==> src/rtl/verichip_alu_q.sv <==
// verichip_alu_q: register-mapped ALU with a host command queue, maroon/gold
// state machine, export-disable lockout and two W1C interrupts.
// Optional feature macro: VCHIP_ALU_MUL_EN adds command 8 (signed MUL).
module verichip_alu_q #(
    parameter int DATA_W     = 16,
    parameter int FIFO_DEPTH = 4,
    parameter int ADDR_W     = 7
) (
    input  logic                clk,
    input  logic                rst_b,
    input  logic                export_disable,
    output logic                interrupt_1,
    output logic                interrupt_2,
    input  logic                maroon,
    input  logic                gold,
    input  logic                chip_select,
    input  logic [ADDR_W-1:0]   address,
    input  logic [DATA_W/8-1:0] byte_en,
    input  logic                rw_,
    input  logic [DATA_W-1:0]   data_in,
    output logic [DATA_W-1:0]   data_out
);
    localparam int NB    = DATA_W / 8;
    localparam int PTR_W = $clog2(FIFO_DEPTH);
    localparam int CNT_W = PTR_W + 1;
    localparam int MSB   = DATA_W - 1;

`ifdef VCHIP_ALU_MUL_EN
    localparam logic [3:0] LAST_CMD  = 4'd8;
    localparam logic [3:0] VER_MINOR = 4'h1;
`else
    localparam logic [3:0] LAST_CMD  = 4'd7;
    localparam logic [3:0] VER_MINOR = 4'h0;
`endif

    localparam logic [ADDR_W-1:0] A_VER = ADDR_W'('h00);
    localparam logic [ADDR_W-1:0] A_STA = ADDR_W'('h04);
    localparam logic [ADDR_W-1:0] A_CMD = ADDR_W'('h08);
    localparam logic [ADDR_W-1:0] A_CON = ADDR_W'('h0C);
    localparam logic [ADDR_W-1:0] A_LFT = ADDR_W'('h10);
    localparam logic [ADDR_W-1:0] A_RGT = ADDR_W'('h14);
    localparam logic [ADDR_W-1:0] A_ALU = ADDR_W'('h18);
    localparam logic [ADDR_W-1:0] A_FST = ADDR_W'('h1C);

    typedef enum logic [3:0] {
        ST_RESET = 4'h0,
        ST_NORM  = 4'h1,
        ST_ERR   = 4'h2,
        ST_EXP   = 4'h8,
        ST_LOST  = 4'hF
    } state_t;

    typedef enum logic [3:0] {
        C_NONE = 4'd0, C_ADD = 4'd1, C_SUB = 4'd2, C_MVL = 4'd3,
        C_MVR  = 4'd4, C_SWA = 4'd5, C_SHL = 4'd6, C_SHR = 4'd7,
        C_MUL  = 4'd8
    } cmd_t;

    state_t              r_state, w_next_state;
    logic [3:0]          r_fifo [FIFO_DEPTH];
    logic [PTR_W-1:0]    r_wr_ptr, r_rd_ptr;
    logic [CNT_W-1:0]    r_count;
    logic [3:0]          r_drop_cnt;
    logic                r_int1, r_int2, r_int1_en, r_int2_en, r_export_dis;
    logic [DATA_W-1:0]   r_lft, r_rgt, r_alu;

    logic                w_wr, w_host_ok, w_push_req, w_push_ok, w_push, w_drop, w_pop;
    logic                w_empty, w_full, w_exp_viol, w_bad, w_ovf, w_alu_we;
    logic                w_mvl, w_mvr, w_swa, w_exp_entry, w_set1, w_set2;
    logic                w_wr_lft, w_wr_rgt, w_wr_con, w_wr_sta;
    logic [3:0]          w_head, w_entry;
    logic [DATA_W-1:0]   w_sum, w_dif, w_res, w_lft_nxt, w_rgt_nxt, w_rd;

    assign w_wr       = chip_select && !rw_;
    assign w_host_ok  = (r_state == ST_RESET) || (r_state == ST_NORM);
    assign w_empty    = (r_count == '0);
    assign w_full     = (r_count == CNT_W'(FIFO_DEPTH));
    assign w_head     = r_fifo[r_rd_ptr];
    assign w_pop      = (r_state == ST_NORM) && !w_empty;
    assign w_push_req = w_wr && (address == A_CMD) && data_in[MSB] && byte_en[NB-1];
    assign w_push_ok  = (r_state == ST_RESET) || (r_state == ST_NORM) || (r_state == ST_ERR);
    assign w_push     = w_push_req && w_push_ok && (!w_full || w_pop);
    assign w_drop     = w_push_req && w_push_ok && w_full && !w_pop;
    assign w_entry    = byte_en[0] ? data_in[3:0] : C_NONE;
    assign w_wr_lft   = w_wr && (address == A_LFT) && w_host_ok;
    assign w_wr_rgt   = w_wr && (address == A_RGT) && w_host_ok;
    assign w_wr_con   = w_wr && (address == A_CON) && w_host_ok && byte_en[1];
    assign w_wr_sta   = w_wr && (address == A_STA) && byte_en[1];
    assign w_sum      = r_lft + r_rgt;
    assign w_dif      = r_lft - r_rgt;
    assign w_exp_viol = w_pop && r_export_dis && (w_head > 4'd2);

`ifdef VCHIP_ALU_MUL_EN
    logic signed [2*DATA_W-1:0] w_prod;
    logic                       w_prod_fits;
    assign w_prod      = $signed(r_lft) * $signed(r_rgt);
    assign w_prod_fits = (&w_prod[2*DATA_W-1:MSB]) || !(|w_prod[2*DATA_W-1:MSB]);
`endif

    // Decode and execute the popped head command.
    always_comb begin
        w_res    = r_alu;
        w_alu_we = 1'b0;
        w_ovf    = 1'b0;
        w_bad    = 1'b0;
        w_mvl    = 1'b0;
        w_mvr    = 1'b0;
        w_swa    = 1'b0;
        if (w_pop && !w_exp_viol) begin
            if (w_head > LAST_CMD) begin
                w_bad = 1'b1;
            end else begin
                case (w_head)
                    C_ADD: begin
                        w_res = w_sum;
                        w_ovf = (r_lft[MSB] == r_rgt[MSB]) && (w_sum[MSB] != r_lft[MSB]);
                    end
                    C_SUB: begin
                        w_res = w_dif;
                        w_ovf = (r_lft[MSB] != r_rgt[MSB]) && (w_dif[MSB] != r_lft[MSB]);
                    end
                    C_MVL: w_mvl = 1'b1;
                    C_MVR: w_mvr = 1'b1;
                    C_SWA: w_swa = 1'b1;
                    C_SHL: w_res = (r_rgt >= DATA_W'(DATA_W)) ? '0 : (r_lft << r_rgt);
                    C_SHR: w_res = (r_rgt >= DATA_W'(DATA_W)) ? '0 : (r_lft >> r_rgt);
`ifdef VCHIP_ALU_MUL_EN
                    C_MUL: begin
                        w_res = w_prod[DATA_W-1:0];
                        w_ovf = !w_prod_fits;
                    end
`endif
                    default: ;
                endcase
                w_alu_we = !w_ovf && ((w_head == C_ADD) || (w_head == C_SUB) ||
                           (w_head == C_SHL) || (w_head == C_SHR) || (w_head == C_MUL));
            end
        end
    end

    // State register.
    always_ff @(posedge clk or negedge rst_b) begin
        if (!rst_b) r_state <= ST_RESET;
        else        r_state <= w_next_state;
    end

    // Next-state logic for the maroon/gold machine.
    always_comb begin
        w_next_state = r_state;
        case (r_state)
            ST_RESET: if (!maroon && gold) w_next_state = ST_NORM;
            ST_NORM: begin
                if (w_exp_viol)          w_next_state = ST_EXP;
                else if (w_bad || w_ovf) w_next_state = ST_ERR;
            end
            ST_ERR:   if (maroon && !gold) w_next_state = ST_NORM;
            ST_EXP:   w_next_state = ST_EXP;
            ST_LOST:  w_next_state = ST_LOST;
            default:  w_next_state = ST_LOST;
        endcase
    end

    assign w_exp_entry = (r_state == ST_NORM) && (w_next_state == ST_EXP);
    assign w_set1      = (r_state == ST_NORM) && (w_next_state == ST_ERR) && r_int1_en;
    assign w_set2      = w_exp_entry && r_int2_en;

    // Export-disable pin is sampled on every edge, reset or not.
    always_ff @(posedge clk) r_export_dis <= export_disable;

    // Command queue storage, pointers, occupancy and drop counter.
    always_ff @(posedge clk or negedge rst_b) begin
        if (!rst_b) begin
            for (int unsigned i = 0; i < FIFO_DEPTH; i++) r_fifo[i] <= '0;
            r_wr_ptr   <= '0;
            r_rd_ptr   <= '0;
            r_count    <= '0;
            r_drop_cnt <= '0;
        end else begin
            if (w_drop && (r_drop_cnt != 4'hF)) r_drop_cnt <= r_drop_cnt + 4'd1;
            if (w_exp_entry) begin
                r_wr_ptr <= '0;
                r_rd_ptr <= '0;
                r_count  <= '0;
            end else begin
                if (w_push) begin
                    r_fifo[r_wr_ptr] <= w_entry;
                    r_wr_ptr         <= r_wr_ptr + PTR_W'(1);
                end
                if (w_pop) r_rd_ptr <= r_rd_ptr + PTR_W'(1);
                r_count <= r_count + CNT_W'(w_push) - CNT_W'(w_pop);
            end
        end
    end

    // Operand next values: ALU moves/swap first, then host byte writes override.
    always_comb begin
        w_lft_nxt = r_lft;
        w_rgt_nxt = r_rgt;
        if (w_mvl) w_lft_nxt = r_alu;
        if (w_mvr) w_rgt_nxt = r_alu;
        if (w_swa) begin
            w_lft_nxt = r_rgt;
            w_rgt_nxt = r_lft;
        end
        for (int unsigned b = 0; b < NB; b++) begin
            if (w_wr_lft && byte_en[b]) w_lft_nxt[8*b +: 8] = data_in[8*b +: 8];
            if (w_wr_rgt && byte_en[b]) w_rgt_nxt[8*b +: 8] = data_in[8*b +: 8];
        end
    end

    // Operand, result, enable and interrupt registers.
    always_ff @(posedge clk or negedge rst_b) begin
        if (!rst_b) begin
            r_lft     <= '0;
            r_rgt     <= '0;
            r_alu     <= '0;
            r_int1_en <= 1'b0;
            r_int2_en <= 1'b0;
            r_int1    <= 1'b0;
            r_int2    <= 1'b0;
        end else begin
            if (w_exp_entry) begin
                r_lft     <= '0;
                r_rgt     <= '0;
                r_alu     <= '0;
                r_int1_en <= 1'b0;
                r_int2_en <= 1'b0;
            end else begin
                r_lft <= w_lft_nxt;
                r_rgt <= w_rgt_nxt;
                if (w_alu_we) r_alu <= w_res;
                if (w_wr_con) begin
                    r_int1_en <= data_in[8];
                    r_int2_en <= data_in[9];
                end
            end
            if (w_set1)                      r_int1 <= 1'b1;
            else if (w_wr_sta && data_in[8]) r_int1 <= 1'b0;
            if (w_set2)                      r_int2 <= 1'b1;
            else if (w_wr_sta && data_in[9]) r_int2 <= 1'b0;
        end
    end

    assign interrupt_1 = r_int1;
    assign interrupt_2 = r_int2;

    // Combinational register read mux with export lockout masking.
    always_comb begin
        w_rd = '0;
        case (address)
            A_VER: w_rd[15:0] = {r_export_dis, 3'b000, 4'h3, 4'h2, VER_MINOR};
            A_STA: begin
                w_rd[9]   = r_int2;
                w_rd[8]   = r_int1;
                w_rd[3:0] = r_state;
            end
            A_CMD: begin
                w_rd[MSB] = !w_empty;
                w_rd[3:0] = w_empty ? 4'h0 : w_head;
            end
            A_CON: begin
                w_rd[9] = r_int2_en;
                w_rd[8] = r_int1_en;
            end
            A_LFT: w_rd = r_lft;
            A_RGT: w_rd = r_rgt;
            A_ALU: w_rd = r_alu;
            A_FST: begin
                w_rd[15:12] = r_drop_cnt;
                w_rd[9]     = w_full;
                w_rd[8]     = w_empty;
                w_rd[7:0]   = 8'(r_count);
            end
            default: w_rd = '0;
        endcase
        data_out = '0;
        if (chip_select) begin
            if (((r_state == ST_EXP) || (w_next_state == ST_EXP)) && (address != A_STA))
                data_out = '0;
            else
                data_out = w_rd;
        end
    end
endmodule

==> config.mk <==
export PLATFORM = asap7
export DESIGN_NAME = verichip_alu_q
export DESIGN_NICKNAME = d
export VERILOG_FILES = /design/src/rtl/verichip_alu_q.sv
export SDC_FILE = /design/constraint.sdc
export NUM_CORES = 1
export LEC_CHECK = 0
export BUFFER_PORTS_ARGS = -buffer_cell BUFx2_ASAP7_75t_R
export CORE_ASPECT_RATIO = 0.5
export CORE_MARGIN = 2
export CORE_UTILIZATION = 52
export CORNER = WC
export CTS_CLUSTER_DIAMETER = 40
export DETAILED_ROUTE_END_ITERATION = 10
export GPL_ROUTABILITY_DRIVEN = 0
export MAX_ROUTING_LAYER = M5
export PLACE_DENSITY = 0.8
export REMOVE_ABC_BUFFERS = 1
export SETUP_SLACK_MARGIN = 50.0
export SLEW_MARGIN = 20
export SYNTH_ARGS = -nofsm -noshare
export SYNTH_HDL_FRONTEND = slang
export SYNTH_SLANG_ARGS = --single-unit
==> constraint.sdc <==
# times in ps, capacitances in fF
create_clock -name clk -period 1005 [get_ports clk]
set_input_delay 150.75 -clock clk [delete_from_list [all_inputs] [get_ports clk]]
set_output_delay 150.75 -clock clk [all_outputs]
set_load 10 [all_outputs]
==> results_dict.tcl, run 1 <==
set metrics [dict create \
    fin_crit_ps 930 \
    synthArstFlopShare_pct 98.8 \
    p_leak_nw 2020 \
    route.layer.m2.wl_um 1250 \
    dieHeight_um 15.5 \
    synth_compound_area_share_pct 35.1 \
    clk_latency_ps 81 \
    route.detailed.wl_per_inst_um 3.06 \
    design.core.area_um2 253 \
    yosys.area_share.xor_xnor_pct 3.87 \
    setup_viol 0 \
    start_util_pct 54.1 \
    synth.cell_area_um2 137 \
    die-area_um2 417 \
    synthSimpleGateAreaFrac_pct 27.1 \
    ys_types 47 \
    worst_pin_slew_ps 244 \
    cts_root_buffer "BUFx8" \
    finalMaxSlewViolations 0 \
    hold_start "export_disable" \
    path_common_cell "AND2x2" \
    fill_cells 1337 \
    crit_chain "INVx2, OA211x2, OA22x2, OA21x2, AND2x2, OAI21x1, NAND2x1, NOR2x1, AND2x2, BUFx2" \
    wirelength_um 3910 \
    crit_family "simple AND/OR/NAND/NOR gates" \
    synthAdderAreaFrac_pct 2.28 \
    cp.arrival_ps 779 \
    dr_wl_m4_um 790 \
    ir_drop_v 0.000602 \
    cpPeakStageDelay_ps 139 \
    drt-initial-drc-count 409 \
    synth_area_per_cell_um2 0.121 \
    worst-path-max-fanout 11 \
    io_pins 50 \
    cp.required_ps 854 \
    htreeDepth 3 \
    cts_tree "built" \
    die_w_um 26.9 \
    grt_max_degree 64 \
    overflow 0 \
    synthCells 1127 \
    drc_errors 0 \
    setup_slack_ps 75.0 \
    fin_tns_setup_ps 0 \
    hold_depth 1 \
    critical_path.startpoint "r_rd_ptr[1]" \
    crit_type "reg -> out" \
    grt_first_pass_wirelength_um 5810 \
    rsz0062_at_grt "false" \
    p_per_area_nw_per_um2 861 \
    clockBufferDepth 2 \
    drv_cap 0 \
    port_buffers 49 \
    cts.sinks 84 \
    clk_pin_slew_ps 28 \
    cts_buffers 9 \
    yosys_warnings 1 \
    ant_nets 0 \
    r2r_cells 14 \
    cts_resized 0 \
    synth-main-ff-cell "DFFASRHQNx1" \
    grt_pass1_vias 10300 \
    crit_path_start_kind "flip-flop" \
    min_path_type "in -> reg" \
    seq_area_frac_synth_pct 23.2 \
    track_usage_pct 14.0 \
    critPathBufInv 2 \
    r2r-start "r_rgt[0]" \
    worstSetupPathDepth 10 \
    diodes 0 \
    max_freq_ghz 1.08 \
    pre_cts_slack_ps 138 \
    max-slew-margin-rel_pct 23.8 \
    post-route-period-util_pct 92.5 \
    vias 12200 \
    dp_hpwl_um 2980 \
    ys_seq_elements 84 \
    area_delta_synth_final_pct 4.64 \
    status "finished, final reports clean" \
    num-nets-final 1228 \
    skew_ps 6.45 \
    synth_comb_area_leader "compound AO/OA/AOI/OAI gates" \
    fp-row-count 41 \
    dr.pass1.iters 5 \
    hold_violations 0 \
    cp_slowest_cell "DFFASRHQNx1" \
    layout-drive-gt1-share_pct 34.3 \
    cp-end-kind "output pin" \
    route.m3.wl_um 1750 \
    vias_per_cell 9.57 \
]
-- sequential cells by signal, indices dropped and copies added (netlist names) --
signal	count
r_drop_cnt	4
r_rd_ptr	2
r_wr_ptr	2
r_int2_en	1
r_rgt	16
r_count	3
r_fifo	16
interrupt_2	1
r_alu	16
r_int1_en	1
interrupt_1	1
r_lft	16
r_state	4
r_export_dis	1
-- worst reg2reg max path: stages (launching register included) --
cell and delay, ps:
DFFASRHQNx1 145, INVx2 102, AO21x1 65, AND3x1 29, AO21x1 38, FAx1 43
INVx1 36, MAJx2 52, AO221x1 55, NAND2x1 48, AOI221x1 56, OR3x1 54
AND3x1 26, OA22x2 40, OA21x2 37
-- power breakdown --
part           internal (mW)  switching [mW]  leakage [nW]
combinational        0.00247         0.00675          1790
clock                 0.0322          0.0299          44.0
sequential            0.0498       0.0000989           186
-- placed cells by master (no fill, tap or decap), types with 8 or more instances in the layout --
master / n
NAND2x1: 102
AND3x1: 83
AO221x1: 18
OA211x2: 59
NOR2x1: 43
AO32x1: 24
BUFx2: 67
DFFASRHQNx1: 83
OA21x2: 82
XNOR2x2: 24
AO22x1: 16
OAI21x1: 12
MAJx2: 16
AND4x1: 33
OA222x2: 11
TIEHIx1: 83
OR2x2: 18
AO21x1: 96
OAI22x1: 14
INVx1: 68
OA22x2: 10
OR3x1: 58
AOI21x1: 10
AND5x1: 13
XOR2x2: 9
AO22x2: 10
AOI211x1: 8
BUFx8: 10
AND2x2: 50
-- cells in the mapped netlist (2+ instances only) --
cell	instances	area, µm²
AO22x1	16	2.10
AO221x1	18	2.62
AOI221x1	5	1.02
OR3x1	58	5.07
NAND3x1	2	0.321
DFFASRHQNx1	83	31.5
AOI22x1	2	0.292
INVx2	3	0.175
AO22x2	10	1.46
OA21x2	82	8.37
BUFx2	86	6.27
AND2x2	50	4.37
AO21x2	6	0.612
OA221x2	2	0.467
OAI22x1	14	2.04
XNOR2x2	24	3.85
AO222x2	5	0.875
INVx1	69	3.02
AOI211x1	8	1.40
XOR2x2	9	1.44
OA211x2	59	6.88
AO31x2	2	0.467
OAI21x1	12	1.40
AND4x1	33	3.37
AO21x1	96	8.40
NAND2x1	102	8.92
AO211x2	7	1.63
BUFx3	10	0.875
NOR2x1	43	3.76
OR2x2	18	1.57
AND3x1	83	7.26
AND5x1	13	1.52
AOI21x1	10	1.17
OA31x2	2	0.437
BUFx6f	8	1.17
MAJx2	16	2.10
OR4x1	5	0.510
AO32x1	24	2.80
OA222x2	11	1.92
OA22x2	10	1.46
FAx1	5	1.02
-- final cells by class --
| cell class | instances | area (µm²) | share of cell area, % |
|---|---|---|---|
| multi-input cells | 866 | 93.5 | 65.3 |
| flip-flops and latches | 84 | 31.8 | 22.2 |
| repair buffers | 75 | 6.07 | 4.24 |
| tie cells | 83 | 3.63 | 2.54 |
| inverters | 72 | 3.21 | 2.24 |
| well taps | 82 | 2.39 | 1.67 |
| clock buffers | 12 | 2.03 | 1.42 |
| clock inverters | 4 | 0.569 | 0.397 |
-- metal layers --
metal / track usage (%) / part of all wire [%] / vias up
M2: 26.3 / 32 / 6437
M5: 2.04 / 2.9 / 0
M7: - / 0 / -
M4: 4.58 / 20 / 144
M6: - / 0 / 0
M1: - / - / 4201
M3: 19.8 / 45 / 1444
-- worst paths after layout --
check | endpoint | slack (ps)
max | data_out[14] | 75
min | r_export_dis | 73
max reg2reg | r_alu[14] | 173
min reg2reg | interrupt_1 | 91
max in group asynchronous | r_fifo[0] | 750
min in group asynchronous | r_drop_cnt[2] | 74
-- what timing repair did --
| item | 4_1_cts | 5_1_grt |
|---|---|---|
| endpoints found under the hold margin | 0 | 0 |
| hold buffers | 0 | 0 |
| endpoints found under the setup margin | 3 | 0 |
| setup buffers | 3 | 0 |
-- per-stage QoR --
| stage | util [%] | cell area [µm²] | power (mW) | hold WS, ps | cells |
|---|---|---|---|---|---|
| after floorplan | - | 132 | 0.0575 | 80.8 | 1105 |
| after global placement | 55.1 | 139 | 0.0620 | 89.2 | 1253 |
| after detailed placement | 55.3 | 140 | 0.0622 | 89.5 | 1257 |
| after CTS | 56.4 | 143 | 0.122 | 71.4 | 1276 |
| after global routing | 56.6 | 143 | 0.126 | 68.8 | 1278 |
| final | 56.6 | 143 | 0.123 | 72.7 | 1278 |
-- cell families (layout without fill, tap and decap cells) --
logic type	Yosys count	in the layout
xor+xnor	33	33
buf+inv	176	163
simple gates	410	410
flops	84	84
fa+ha+maj	21	21
compound gates	402	402
other cells	1	83
Power figures use the tool's default switching activity.
==> run 2: changes to the inputs <==
CAP_MARGIN = 20   (was unset)
PLACE_DENSITY = 0.71   (was 0.8)
==> run 2 against run 1 <==
Compared with the run above: first-iteration DRC count increased by 7.6%; highest routed layer unchanged; final area increased by 0.21%; sequential cell count unchanged; global-route usage increased by 0.40 points; register-to-register slack improved by 11 ps; total power increased by 1.5%; critical path type unchanged; core utilization increased by 0.12 points; clock-buffer cell count decreased by 2; routed wire length increased by 3.2%; clock skew about the same.
==> results_dict.tcl, run 2 (synthesized netlist as in run 1, its figures left out) <==
set metrics [dict create \
    layout_common_cells "101 x NAND2x1, 96 x AO21x1, 83 x AND3x1, 83 x DFFASRHQNx1, 83 x TIEHIx1" \
    fin_tns_setup_ps 0 \
    dieHeight_um 15.5 \
    route.m3.wl_um 1810 \
    cts_hold_buf 0 \
    multi_input_area_um2 93.5 \
    diodes 0 \
    drc_errors 0 \
    skew_ps 6.42 \
    route.layer.m2.wl_um 1380 \
    vias 12200 \
    crit_type "reg -> out" \
    cp-end-kind "output pin" \
    r2r_cells 10 \
    drv_cap 0 \
    grt_max_degree 72 \
    path_common_cell "OA21x2" \
    wirelength_um 4030 \
    post-route-period-util_pct 90.9 \
    htreeDepth 3 \
    start_util_pct 54.1 \
    fin_crit_ps 914 \
    ant_nets 0 \
    finalMaxSlewViolations 0 \
    place_inst 1253 \
    die_w_um 26.9 \
    track_usage_pct 14.4 \
    cts_buffers 9 \
    vias_per_cell 9.52 \
    p_per_area_nw_per_um2 872 \
    area_delta_synth_final_pct 4.86 \
    worst_pin_slew_ps 242 \
    hold_violations 0 \
    grt_first_pass_wirelength_um 5930 \
    dp_hpwl_um 3030 \
    cts_tree "built" \
    ff2ff_setup_slack_ps 184 \
    max-slew-margin-rel_pct 24.3 \
    fill_cells 1388 \
    num-nets-final 1227 \
    die-area_um2 417 \
    worst-path-max-fanout 11 \
    io_pins 50 \
    ir_drop_v 0.000755 \
    dr_wl_m4_um 735 \
    min_path_type "in -> async" \
    cts.sinks 84 \
    drt-initial-drc-count 440 \
    cp.arrival_ps 763 \
    layout-drive-gt1-share_pct 34.3 \
    clk_latency_ps 82 \
    clk_pin_slew_ps 29 \
    status "finished, final reports clean" \
    dr.pass1.iters 4 \
    cp.required_ps 854 \
    clockBufferDepth 2 \
    rsz0062_at_grt "false" \
    crit_chain "INVx2, OA211x2, OR4x1, OA21x2, AND2x2, OAI21x1, NAND2x2, NOR2x1, OA21x2, BUFx2" \
    max_freq_ghz 1.09 \
    port_buffers 49 \
    fp-row-count 41 \
    rr_endpoint "r_alu[2]" \
    crit_path_start_kind "flip-flop" \
    overflow 0 \
    setup_viol 0 \
    cp_slowest_cell "DFFASRHQNx1" \
    finalNonFillerCells 1277 \
    pre_cts_slack_ps 112 \
    design.core.area_um2 253 \
    cpPeakStageDelay_ps 136 \
    p_leak_nw 2010 \
    cts_root_buffer "BUFx8" \
    setup_slack_ps 91.5 \
    final_common_cell "NAND2x1" \
    r2r-start "r_rgt[7]" \
    route.detailed.wl_per_inst_um 3.16 \
    whs_ps 64.9 \
    grt_pass1_vias 10300 \
    regArea_um2 31.8 \
    final_core_util_pct 56.7 \
]
## run 2: cell types whose count changed in the layout (fill, tap and decap cells not counted), sizes merged
cell     change
INV          +1
CKINVDC      +1
BUF          -3
## run 2: metrics by stage
step	cell area (µm²)	total power, mW
6_report	143	0.125
5_1_grt	143	0.128
4_1_cts	142	0.124
3_5_place_dp	139	0.0624
3_3_place_gp	139	0.0623
2_1_floorplan	132	0.0575
## run 2: area by class of cell
class,count,share of cell area [%]
clock buffers,10,1.24
clock inverters,6,0.742
inverters,72,2.24
multi-input cells,866,65.2
flip-flops and latches,84,22.1
well taps,82,1.67
tie cells,83,2.53
repair buffers,74,4.23
## run 2: worst max path at each step
stage	startpoint	to	slack, ps	cells past startpoint
6_report	r_rd_ptr[1]	data_out[12]	91	10
5_1_grt	r_rd_ptr[1]	data_out[12]	72	10
4_1_cts	r_rd_ptr[0]	data_out[12]	62	10
3_5_place_dp	r_rd_ptr[0]	data_out[14]	112	10
3_3_place_gp	r_rd_ptr[0]	data_out[14]	143	10
2_1_floorplan	r_rgt[1]	r_alu[14]	0.3	14
## run 2: metal layers
metal,part of all wire (%),up-vias,track usage (%)
M7,0,-,-
M6,0,0,-
M5,2.6,0,1.98
M4,18,119,3.63
M3,45,1298,20.7
M2,34,6541,27.7
M1,-,4200,-
## run 2: power breakdown
group | internal (mW) | switching, mW | leakage [nW]
Combinational | 0.00307 | 0.00700 | 1780
Sequential | 0.0498 | 0.000100 | 186
Clock | 0.0304 | 0.0326 | 45.2
Total | 0.0833 | 0.0397 | 2010
## run 2: worst max-delay path: cells and delay by family, from the launching register on
kind	cells	cell delay (ps)
buffers and inverters	2	108
DFF	1	136
AOI/OAI and AO/OA	4	216
and+or+nand+nor	4	216
## run 2: what timing repair did
action,CTS,global route
setup buffers,0,4
gates resized for setup,1,0
setup endpoints to repair,3,3
==> run 3: changes to the inputs <==
CORE_ASPECT_RATIO = 0.75   (was 0.5)
SETUP_SLACK_MARGIN = unset   (was 50.0)
==> run 3 against run 2 <==
Compared with the run above: maximum frequency is 6.3% lower; sequential share of layout area is 0.28 points higher; sequential cell count stayed put; largest cell class unchanged.
==> results_dict.tcl, run 3 (synthesized netlist as in run 1, its figures left out) <==
set metrics [dict create \
    fin_crit_ps 975 \
    cp_slowest_cell "DFFASRHQNx1" \
    route.detailed.wl_per_inst_um 3.10 \
    ff2ff_setup_slack_ps 155 \
    p_leak_nw 1960 \
    grt_max_degree 61 \
    final_common_cell "NAND2x1" \
    port_buffers 49 \
    dr_wl_m4_um 699 \
    post-route-period-util_pct 97.0 \
    grt_first_pass_wirelength_um 5830 \
    area_delta_synth_final_pct 3.56 \
    io_pins 50 \
    route.layer.m2.wl_um 1450 \
    dieHeight_um 18.0 \
    status "finished, final reports clean" \
    dr.pass1.iters 4 \
    drc_errors 0 \
    crit_type "reg -> out" \
    min_path_type "in -> reg" \
    ir_drop_v 0.000480 \
    comb_power_share_pct 10.2 \
    post-cts-setup-buffer-count 0 \
    cp.required_ps 854 \
    wirelength_um 3990 \
    cts.sinks 84 \
    clk_pin_slew_ps 42 \
    htreeDepth 3 \
    max_freq_ghz 1.03 \
    intPower_mw 0.0681 \
    route.m3.wl_um 1790 \
    cts_tree "built" \
    layout-drive-gt1-share_pct 33.8 \
    p_clk_share_pct 43.5 \
    pre_cts_slack_ps 125 \
    finalMaxSlewViolations 0 \
    cp.arrival_ps 824 \
    fin_tns_setup_ps 0 \
    die_w_um 22.7 \
    cpPeakStageDelay_ps 165 \
    switchingPower_mw 0.0373 \
    ant_nets 0 \
    fp-row-count 51 \
    clk_latency_ps 100 \
    grt_pass1_vias 9755 \
    setup_slack_ps 30.3 \
    overflow 0 \
    worst_pin_slew_ps 244 \
    hold_violations 0 \
    stdcell_area_um2 142 \
    p_per_area_nw_per_um2 758 \
    setup_viol 0 \
    max-slew-margin-rel_pct 23.6 \
    path_common_cell "OA21x2" \
    crit_chain "INVx2, AOI211x1, OR4x1, OA21x2, AND2x2, OAI21x1, NAND2x2, NOR2x1, OA21x2, BUFx2" \
    power_mw 0.107 \
    layout_common_cells "101 x NAND2x1, 96 x AO21x1, 83 x AND3x1, 83 x DFFASRHQNx1, 83 x TIEHIx1" \
    skew_ps 7.16 \
    num-nets-final 1218 \
    power.share.sequential_pct 46.3 \
    whs_ps 48.7 \
    cts_root_buffer "BUFx4" \
    track_usage_pct 14.7 \
    placed_area_um2 140 \
    die-area_um2 410 \
    worst-path-max-fanout 15 \
    design.core.area_um2 257 \
    clockBufferDepth 2 \
    switching_share_pct 34.8 \
    crit_path_start_kind "flip-flop" \
    cp-end-kind "output pin" \
    diodes 0 \
    cts_buffers 9 \
    start_util_pct 53.3 \
    rsz0062_at_grt "false" \
    drv_cap 0 \
    vias 12100 \
    vias_per_cell 9.38 \
    dp_hpwl_um 2980 \
    drt-initial-drc-count 505 \
]
## run 3: cell count changes in the layout (fill, tap and decap cells not counted), sizes merged
| cell | delta |
|---|---|
| CKINVDC | -1 |
| BUF | -9 |
| INV | +1 |
## run 3: final cells by class
cell class	count	area (µm²)
clock buffer	10	0.991
clock inverter	6	0.787
fill	1413	115
inverter	72	3.21
multi-input combinational	866	93.5
sequential	84	31.8
tap	102	2.97
tie	83	3.63
timing repair buffer	65	4.77
## run 3: path summary, 6_finish.rpt
check                               startpoint           end  cells after the start
worst min register to register     interrupt_2   interrupt_2                      1
max in group asynchronous                rst_b      r_lft[8]                      2
worst max-delay path               r_rd_ptr[0]  data_out[12]                     10
worst max register to register     r_rd_ptr[0]     r_alu[14]                      9
min in group asynchronous                rst_b     r_fifo[1]                      1
worst min-delay path            export_disable  r_export_dis                      1
## run 3: power by group through the flow
stage | registers [mW] | clock network (mW) | logic, mW
finish | 0.0497 | 0.0467 | 0.0110
global route | 0.0497 | 0.0486 | 0.0114
CTS | 0.0497 | 0.0465 | 0.0107
detailed placement | 0.0514 | 0 | 0.0107
global placement | 0.0514 | 0 | 0.0107
floorplan | 0.0514 | 0 | 0.00610
## run 3: metrics by stage
stage | instances | util (%)
6_report | 1288 | 55.2
5_1_grt | 1288 | 55.2
4_1_cts | 1288 | 55.2
3_5_place_dp | 1272 | 54.5
3_3_place_gp | 1272 | 54.5
2_1_floorplan | 1105 | -
## run 3: timing repair
item	in CTS	in global routing
hold buffers	0	0
gates resized for setup	0	1
endpoints found under the setup margin	0	3
## run 3: metal layers
layer | GRT usage, % | part of all wire [%] | vias to the layer above
M7 | - | 0 | -
M6 | - | 0 | 0
M5 | 1.16 | 1.4 | 0
M4 | 4.47 | 18 | 75
M3 | 20.5 | 45 | 1276
M2 | 29.1 | 36 | 6554
M1 | - | - | 4181
## run 3: critical path, delay by kind of cell, from the launching register on
kind	cells	cell delay, ps
DFF	1	165
buffers and inverters	2	132
AOI/OAI and AO/OA	4	200
and+or+nand+nor	4	217
